===== src/rtl/hwpe_stream_tcdm_linear_source.sv =====
// hwpe_stream_tcdm_linear_source: strided TCDM load streamer with a credit-managed response FIFO feeding a HWPE-Stream
// clk_i/rst_i/clear_i: clock, async reset, sync soft clear
// req_start_i, base_addr_i, stride_i, trans_size_i, ready_start_o, done_o, busy_o: controller handshake and config
// tcdm_*: single 32-bit load port; stream_*: output HWPE-Stream
module hwpe_stream_tcdm_linear_source #(
  parameter int unsigned FIFO_DEPTH = 4,
  parameter int unsigned TRANS_CNT = 16
) (
  input  logic                 clk_i,
  input  logic                 rst_i,
  input  logic                 clear_i,
  input  logic                 req_start_i,
  input  logic [31:0]          base_addr_i,
  input  logic [31:0]          stride_i,
  input  logic [TRANS_CNT-1:0] trans_size_i,
  output logic                 ready_start_o,
  output logic                 done_o,
  output logic                 busy_o,
  output logic                 tcdm_req_o,
  input  logic                 tcdm_gnt_i,
  output logic [31:0]          tcdm_add_o,
  output logic                 tcdm_wen_o,
  output logic [3:0]           tcdm_be_o,
  output logic [31:0]          tcdm_data_o,
  input  logic [31:0]          tcdm_r_data_i,
  input  logic                 tcdm_r_valid_i,
  output logic                 stream_valid_o,
  input  logic                 stream_ready_i,
  output logic [31:0]          stream_data_o,
  output logic [3:0]           stream_strb_o
);
  localparam int unsigned CW = $clog2(FIFO_DEPTH + 1);
  localparam int unsigned PW = $clog2(FIFO_DEPTH);
  localparam logic [1:0] IDLE = 2'd0, WORKING = 2'd1, DRAIN = 2'd2;
  logic [1:0] state;
  logic [31:0] addr, stride;
  logic [TRANS_CNT-1:0] size, issue_cnt, pop_cnt;
  logic [CW-1:0] outstanding, fifo_count, out_nxt;
  logic [PW-1:0] wr_ptr, rd_ptr;
  logic [31:0] mem [FIFO_DEPTH];
  logic flush, done, start, gnt_fire, push, pop, last_gnt, last_pop;
  assign start = req_start_i & ready_start_o;
  assign gnt_fire = tcdm_req_o & tcdm_gnt_i;
  // after a clear, every response still in flight belongs to the aborted transfer
  assign push = tcdm_r_valid_i & ~flush & ~clear_i;
  assign pop = stream_valid_o & stream_ready_i;
  assign last_gnt = issue_cnt == size - TRANS_CNT'(1);
  assign last_pop = pop_cnt == size - TRANS_CNT'(1);
  assign out_nxt = outstanding + CW'(gnt_fire) - CW'(tcdm_r_valid_i);
  assign ready_start_o = (state == IDLE) & (outstanding == '0);
  assign busy_o = state != IDLE;
  assign done_o = done;
  // loads in flight plus buffered words never exceed the FIFO, so every response has a slot;
  // the sum only grows on a grant, which keeps req stable until it is granted
  assign tcdm_req_o = (state == WORKING) & (issue_cnt < size) &
                      (({1'b0, outstanding} + {1'b0, fifo_count}) < (CW + 1)'(FIFO_DEPTH));
  assign tcdm_add_o = addr;
  assign tcdm_wen_o = 1'b1;
  assign tcdm_be_o = 4'hF;
  assign tcdm_data_o = '0;
  assign stream_valid_o = fifo_count != '0;
  assign stream_data_o = mem[rd_ptr];
  assign stream_strb_o = 4'hF;
  always_ff @(posedge clk_i or posedge rst_i)
    if (rst_i) begin
      state <= IDLE;
      addr <= '0;
      stride <= '0;
      size <= '0;
      issue_cnt <= '0;
      pop_cnt <= '0;
      outstanding <= '0;
      fifo_count <= '0;
      wr_ptr <= '0;
      rd_ptr <= '0;
      flush <= 1'b0;
      done <= 1'b0;
    end else begin
      outstanding <= out_nxt;
      flush <= (clear_i | flush) & (out_nxt != '0);
      done <= 1'b0;
      if (clear_i) begin
        state <= IDLE;
        issue_cnt <= '0;
        pop_cnt <= '0;
        fifo_count <= '0;
        wr_ptr <= '0;
        rd_ptr <= '0;
      end else begin
        if (push) wr_ptr <= wr_ptr == PW'(FIFO_DEPTH - 1) ? '0 : wr_ptr + 1'b1;
        if (pop) rd_ptr <= rd_ptr == PW'(FIFO_DEPTH - 1) ? '0 : rd_ptr + 1'b1;
        fifo_count <= fifo_count + CW'(push) - CW'(pop);
        if (gnt_fire) begin
          addr <= addr + stride;
          issue_cnt <= issue_cnt + 1'b1;
        end
        if (pop) pop_cnt <= pop_cnt + 1'b1;
        if (start) begin
          addr <= base_addr_i & ~32'h3;
          stride <= stride_i;
          size <= trans_size_i;
          issue_cnt <= '0;
          pop_cnt <= '0;
          state <= trans_size_i != '0 ? WORKING : IDLE;
          done <= trans_size_i == '0;
        end
        if (state == WORKING && gnt_fire && last_gnt) state <= DRAIN;
        if (state == DRAIN && pop && last_pop) begin
          state <= IDLE;
          done <= 1'b1;
        end
      end
    end
  always_ff @(posedge clk_i)
    if (push) mem[wr_ptr] <= tcdm_r_data_i;
  always_ff @(posedge clk_i)
    if (!rst_i && push && !pop) assert (fifo_count != CW'(FIFO_DEPTH));
endmodule

===== config.mk =====
export PLATFORM = ihp-sg13g2
export DESIGN_NAME = hwpe_stream_tcdm_linear_source
export DESIGN_NICKNAME = d
export VERILOG_FILES = /design/src/rtl/hwpe_stream_tcdm_linear_source.sv
export SDC_FILE = /design/constraint.sdc
export NUM_CORES = 1
export LEC_CHECK = 0
export BUFFER_PORTS_ARGS = -buffer_cell sg13g2_buf_2
export CORE_MARGIN = 35
export CORE_UTILIZATION = 55
export DETAILED_ROUTE_END_ITERATION = 7
export PLACE_DENSITY = 0.77
export SYNTH_ARGS = -nofsm -noshare
export SYNTH_HDL_FRONTEND = slang
export SYNTH_SLANG_ARGS = --single-unit

===== constraint.sdc =====
create_clock -name clk_i -period 4 [get_ports clk_i]
set_input_delay 0.8 -clock clk_i [delete_from_list [all_inputs] [get_ports clk_i]]
set_output_delay 0.8 -clock clk_i [all_outputs]
set_load 0.1 [all_outputs]

==> impl_results.md, run 1 <==
* Final design area excluding fillers at 29700 um^2
* Leakage Power at around 1200 nW
* TritonCTS clock tree: built
* CP endpoint kind: primary output
* Root Buffer Master: sg13g2_buf_8
* Number of input and output port buffers inserted at 185
* Cell area after synthesis at 25700 um^2
* Clk pin slew, worst setup/hold paths at 0.02 ns
* Number of H-tree levels at 3
* Startpoint-to-endpoint class of the critical path: reg -> out
* Total Metal3 wirelength after detailed routing at ~24 mm
* Final number of hold-violating endpoints at 0
* Syn. warnings at 1
* First-pass iteration count of the detailed router at 5
* Multi-input combinational cell area at between 10000 and 15000 um^2
* Type of origin of the critical path: register
* Antenna diodes at 0
* Cells after Synth at between 1000 and 1500
* Top post-synthesis cells by count: sg13g2_dfrbpq_1, sg13g2_mux2_1, sg13g2_buf_1
* Final number of max-transition violations at 0
* Final weighted congestion in routability-driven placement at between 0.5 and 0.6
* Final clock skew at 0.00882 ns
* Top cells by area in the synthesized netlist: sg13g2_dfrbpq_1, sg13g2_mux2_1, sg13g2_mux4_1
* Maximum frequency from static timing analysis at about 380 MHz
* Post-layout min period at 2.63 ns
* Post-route DRC at 0
* Remaining antenna violation count at 0
* Area fraction of the dominant cell type after synthesis at roughly 48%
* Initial DRC Count at roughly 460
* Global-route usage over all layers at under 10%
* Average vias per placed instance at just over 6
* Total length of routed wires at 52.4 mm
* Post-cts sizing count at 0
* Buffer count from post-CTS setup fixing at 0
* Register cell area after layout at between 10000 and 15000 um^2
* Sinks on Clock Net at 254
* Initial core utilization at a little under three fifths
* Total of hold buffers inserted after clock tree synthesis at 0
* Fraction of the yosys area taken by sequential cells at about half
* Required arrival time at the worst endpoint at roughly 3.2 ns
* Ys flop type: sg13g2_dfrbpq_1
* Fin Setup TNS at 0 ns
* Die Outline Area at approximately 80000 um^2
* First-pass GRT wire length at 78.5 mm
* Via total after detailed routing at 10700
* # rows at between 50 and 60
* Run status: finished clean
* Count of nets after finishing at approximately 1900
* Number of placed I/O pins at between 200 and 250
* Most frequent cell after synthesis: sg13g2_dfrbpq_1
* Setup-violating endpoint count in the final report at 0
* Layout overhead on the synthesized area at 15.6%
* Maximum buffer depth of the clock tree at 3
* Actual transition at the worst max-transition pin at roughly 0.6 ns
* Wire length on Metal2 at around 27 mm
* Pwr/cell area at slightly below 400 nW/um^2
* Number of antenna violations at the first check in global routing at 0
* Layout cell share with drive strength beyond 1 at 13.6%
* Max capacitance violation total at 0
* Slack of the worst reg-to-reg path at 1.43 ns
* Placed instance area at between 20000 and 30000 um^2
* Critical path fanouts, max at 8
* Distinct cells, synth at 35
* DR WL/cell at 30.1 um
* Worst IR Drop VDD at 5680 uV
* DPL Wire Length at 41.9 mm
* Hold slack final at 0.294 ns
* Cts bufs inserted at 41
* Total gr overflow at 0
* RSZ-0062 raised after global routing: false
* Average footprint of a synthesized cell at around 18 um^2
* Data arrival time of the critical path at around 1.8 ns
* Library cell occupying the most area in the post-synthesis netlist: sg13g2_dfrbpq_1
* Maximum number of pins on one net before global-route repair at 9
* Number of max-fanout violations in the final report at 0
* Die W at between 200 and 300 um
* Area of the core at between 40000 and 50000 um^2
* Tapcell Cnt at 0
* Headroom to the max-slew limit at between 70 and 80%
* Via count of the first global-routing pass at ~11000
* Worst min-delay path category: reg -> reg
* Fin crit share at roughly two thirds
* FILL cells at roughly 2100
* Number of synthesized register bits at between 200 and 300
* DIE HEIGHT at roughly 290 um
* Worst-Skew Late Latency at around 0.29 ns
* Wire length on Metal4 at 1.06 mm
-- stage by stage --
stage | std cells | power [mW] | setup WS (ns) | utilization (%)
floorplan | 1578 | 8.54 | 0.837 | -
global placement | 1697 | 9.25 | 1.35 | 61.3
detailed placement | 1697 | 9.38 | 1.31 | 61.3
CTS | 1739 | 11.5 | 1.33 | 64.9
global route | 1739 | 12.0 | 1.15 | 64.9
finish | 1739 | 11.4 | 1.37 | 64.9
-- layout make-up --
type	instances	area share (%)
timing repair buffer	280	7.99
clock buffer	41	5.61
tie	169	4.13
inverter	59	1.08
multi-input combinational	935	39.2
clock inverter	1	0.0245
sequential	254	41.9
-- per-layer routing --
metal	share of wire [%]	up-vias	GRT usage [%]
Metal2	52	4907	19.9
Metal5	0	-	0
Metal3	46	188	13.4
Metal4	2.0	0	0.0679
Metal1	-	5594	-
-- sequential cells by signal, indices dropped and copies added (netlist names), 2 cells and up --
name / count
mem: 128
stride: 32
tcdm_add_o: 32
issue_cnt: 16
pop_cnt: 16
size: 16
fifo_count: 3
outstanding: 3
rd_ptr: 2
state: 2
wr_ptr: 2
-- logic make-up after synthesis --
family          synth area share (%)
mux                             16.7
other cells                   0.0565
xor+xnor                        5.99
flops                           48.5
compound gates                  9.13
simple gates                    13.6
buf+inv                         6.09
-- power by group --
part	switching [mW]	internal (mW)	total (mW)
Clock	0.725	1.33	2.05
Combinational	2.83	1.60	4.43
Sequential	0.496	4.46	4.95
-- worst max-delay path, stage by stage (launching register included) --
cell and delay [ns]:
sg13g2_dfrbpq_1 0.34, sg13g2_buf_2 0.28, sg13g2_buf_1 0.38, sg13g2_mux4_1 0.33
sg13g2_buf_2 0.20
-- cells in the final DEF (no fill, tap or decap), types with 2 or more instances in the layout --
cell type          n
sg13g2_dfrbpq_1  254
sg13g2_buf_2     187
sg13g2_mux2_1    169
sg13g2_tiehi     137
sg13g2_o21ai_1   119
sg13g2_nor2_1     94
sg13g2_buf_1      93
sg13g2_nand2_1    84
sg13g2_xnor2_1    66
sg13g2_inv_1      59
sg13g2_nand3_1    51
sg13g2_xor2_1     40
sg13g2_a22oi_1    39
sg13g2_a21oi_1    38
sg13g2_mux4_1     32
sg13g2_tielo      32
sg13g2_buf_16     32
sg13g2_nor3_1     30
sg13g2_and2_1     24
sg13g2_nand2b_1   22
sg13g2_a221oi_1   21
sg13g2_nor2b_1    19
sg13g2_a21o_1     15
sg13g2_or2_1      13
sg13g2_nor4_1     13
sg13g2_nand4_1    13
sg13g2_buf_8       9
sg13g2_and4_1      8
sg13g2_and3_1      6
sg13g2_or3_1       6
sg13g2_nand3b_1    6
sg13g2_nor3_2      3
sg13g2_nor4_2      2
-- final timing paths --
check / end / cells after the start / startpoint
max: stream_data_o[15] / 4 / rd_ptr[0]
min: flush / 2 / flush
max reg2reg: tcdm_add_o[4] / 13 / size[15]
min reg2reg: flush / 2 / flush
max in group asynchronous: stride[14] / 6 / rst_i
min in group asynchronous: done_o / 2 / rst_i
No activity file was read; power rests on OpenSTA's default activity.
==> run 2: changes to the inputs <==
--- a/config.mk
+++ b/config.mk
@@ -7,9 +7,9 @@
 export LEC_CHECK = 0
 export BUFFER_PORTS_ARGS = -buffer_cell sg13g2_buf_2
 export CORE_MARGIN = 35
-export CORE_UTILIZATION = 55
+export CORE_UTILIZATION = 52
 export DETAILED_ROUTE_END_ITERATION = 7
-export PLACE_DENSITY = 0.77
+export PLACE_DENSITY = 0.76
 export SYNTH_ARGS = -nofsm -noshare
 export SYNTH_HDL_FRONTEND = slang
 export SYNTH_SLANG_ARGS = --single-unit
==> constraint.sdc (replaced) <==
create_clock -name clk_i -period 2.2 [get_ports clk_i]
set_input_delay 0.44 -clock clk_i [delete_from_list [all_inputs] [get_ports clk_i]]
set_output_delay 0.44 -clock clk_i [all_outputs]
set_load 0.1 [all_outputs]
==> run 2 against run 1 <==
Net effect: power up 83%; sequential power grew 81%; combinational power grew 86%; die area is 4.3% higher; global-route usage is 0.26 points lower; first-iteration DRC count rose by 23%; cell area rose by 1.7%; utilization shrank 2.8 points; sequential share of layout area fell by 0.69 points; critical path depth rose by 5; largest power group unchanged; highest routed layer is now Metal5.
==> impl_results.md, run 2 (synthesis results as in run 1) <==
* Via total after detailed routing at 10900 (+1.6%)
* Headroom to the max-slew limit at 82.0% (+5.4 points)
* Worst-Skew Late Latency at 0.29 ns (about the same)
* Final standard cell count with taps included and fillers excluded at 1787 (+2.8%)
* DR WL/cell at 29.8 um (-1.1%)
* Post-layout min period at 2.08 ns
* Final number of hold-violating endpoints at 0 (unchanged)
* Final number of max-transition violations at 0 (unchanged)
* Actual transition at the worst max-transition pin at 0.451 ns (-0.136 ns)
* Max capacitance violation total at 0 (unchanged)
* Worst min-delay path category: reg -> reg
* Leakage Power at 1360 nW (+13%)
* Layout overhead on the synthesized area at 17.6%
* Pwr/cell area at 695 nW/um^2 (+80%)
* Register bank with the most flops: mem
* Cts bufs inserted at 41 (unchanged)
* Commonest non-fill, non-tap cells in the layout: sg13g2_dfrbpq_1, sg13g2_buf_2, sg13g2_mux2_1
* Crit path launch: size[0]
* Post-route DRC at 0 (unchanged)
* DPL Wire Length at 42.7 mm (+2.0%)
* Maximum buffer depth of the clock tree at 3 (unchanged)
* Initial DRC Count at 562 (+23%)
* Run status: finished clean
* Number of flip-flops under the largest register name at 128 (unchanged)
* Average vias per placed instance at 6.07 (-1.2%)
* Fin Setup TNS at 0 ns (unchanged)
* Layout cell share with drive strength beyond 1 at 14.8% (+1.3 points)
* Final design area excluding fillers at 30200 um^2 (+1.7%)
* Total Metal3 wirelength after detailed routing at 22.7 mm (-5.1%)
* Count of nets after finishing at 1907 (+2.6%)
* Sinks on Clock Net at 254 (unchanged)
* Cell count after placement at 1741 (+2.6%)
* Type of origin of the critical path: register
* Antenna diodes at 0 (unchanged)
* Initial core utilization at 52.8% (-3.3 points)
* First-pass GRT wire length at 79.6 mm (+1.3%)
* Total length of routed wires at 53.3 mm (+1.7%)
* Critical-path cell with the highest stage delay: sg13g2_dfrbpq_1
* TritonCTS clock tree: built
* DIE HEIGHT at 292 um (+2.1%)
* Number of placed I/O pins at 229 (unchanged)
* Maximum number of pins on one net before global-route repair at 9 (unchanged)
* Hold slack final at 0.307 ns (+0.0130 ns)
* Worst path cell trace: nor2b_1, a221oi_1, o21ai_1, a221oi_1, o21ai_1, nand3_1, nand2b_1, and2_1, buf_4
* Final clock skew at 0.00726 ns (-0.00156 ns)
* Die W at 292 um (+2.1%)
* Root Buffer Master: sg13g2_buf_8
* Fin crit share at a little over nine tenths
* Worst reg2reg path startpoint: tcdm_add_o[1]
* Global-route usage over all layers at 7.91% (-0.26 points)
* Via count of the first global-routing pass at 11100 (+0.99%)
* CP endpoint kind: primary output
* Total gr overflow at 0 (unchanged)
* Number of antenna violations at the first check in global routing at 0 (unchanged)
* Maximum frequency from static timing analysis at about 480 MHz
* Die Outline Area at 85400 um^2 (+4.3%)
* # rows at 58 (+3.6%)
* Most common cell after layout, fill and taps aside: sg13g2_dfrbpq_1
* Wire length on Metal4 at 1.32 mm (+24%)
* Number of max-fanout violations in the final report at 0 (unchanged)
* Required arrival time at the worst endpoint at 1.76 ns (-1.44 ns)
* Worst IR Drop VDD at 18700 uV (+230%)
* Wire length on Metal2 at 29.2 mm (+6.6%)
* First-pass iteration count of the detailed router at 5 (unchanged)
* Final weighted congestion in routability-driven placement at 0.535 (-2.5%)
* Placed instance area at 28500 um^2 (+1.6%)
* Startpoint-to-endpoint class of the critical path: reg -> out
* Min-Delay Startpoint: flush
* Peak per-stage delay on the critical path at 0.23 ns (-0.15 ns)
* Number of input and output port buffers inserted at 185 (unchanged)
* Clk pin slew, worst setup/hold paths at 0.03 ns (about the same)
* Remaining antenna violation count at 0 (unchanged)
* Critical path fanouts, max at 4 (-4)
* Data arrival time of the critical path at 1.64 ns (-0.19 ns)
* Number of H-tree levels at 3 (unchanged)
* Area of the core at 48600 um^2 (+6.3%)
* Tapcell Cnt at 0 (unchanged)
* Setup-violating endpoint count in the final report at 0 (unchanged)
==> run 2: cell count changes in the layout (fill, tap and decap cells not counted), sizes merged <==
cell	before	now
buf	321	369
==> run 2: where the power goes <==
group	internal, mW	switching, mW
registers	8.11	0.861
logic	3.03	5.23
clock network	2.41	1.34
==> run 2: timing repair <==
| item | CTS | global route |
|---|---|---|
| gates resized for setup | 0 | 6 |
| hold buffers | 0 | 0 |
| setup buffers | 1 | 3 |
| pin swaps | 1 | 2 |
| cloned | 0 | 0 |
| hold endpoints to repair | 0 | 0 |
| endpoints found under the setup margin | 1 | 34 |
==> run 2: path summary, 6_finish.rpt <==
path	endpoint	slack, ns	depth (start not counted)
min in group asynchronous	done_o	0.40	2
setup / recovery	tcdm_req_o	0.12	9
hold / removal	flush	0.31	2
hold reg to reg	flush	0.31	2
max in group asynchronous	tcdm_add_o[9]	1.25	4
setup reg to reg	tcdm_add_o[27]	0.15	15
==> run 2: cell type report <==
class / instances / area, um^2
clock buffer: 41 / 1660
clock inverter: 1 / 7.26
fill: 2343 / 18400
inverter: 59 / 323
multi-input combinational: 935 / 11700
sequential: 254 / 12400
tie: 169 / 1230
timing repair buffer: 328 / 2830
==> run 2: metrics by stage <==
| stage | setup WS [ns] | total power [mW] | util, % |
|---|---|---|---|
| detailed placement | 0.0182 | 17.2 | 58.5 |
| finish | 0.115 | 21.0 | 62.1 |
| floorplan | -0.0197 | 15.5 | - |
| CTS | 0.0576 | 21.0 | 62.0 |
| global route | -0.0147 | 21.9 | 62.1 |
| global placement | 0.0715 | 17.0 | 58.5 |
==> run 2: per-layer routing <==
layer / share of wire [%] / vias to the layer above / global-route usage, %
Metal1: - / 5688 / -
Metal3: 43 / 251 / 12.3
Metal5: 0.068 / - / 0
Metal2: 55 / 4912 / 20.1
Metal4: 2.5 / 4 / 0.0198
==> run 2: worst max-delay path: cells and delay by family, from the launching register on <==
family	cells	cell delay (ns)
AND/OR/NAND/NOR	4	0.42
buffers and inverters	1	0.17
AO/OA/AOI/OAI	4	0.53
flip-flops	1	0.23
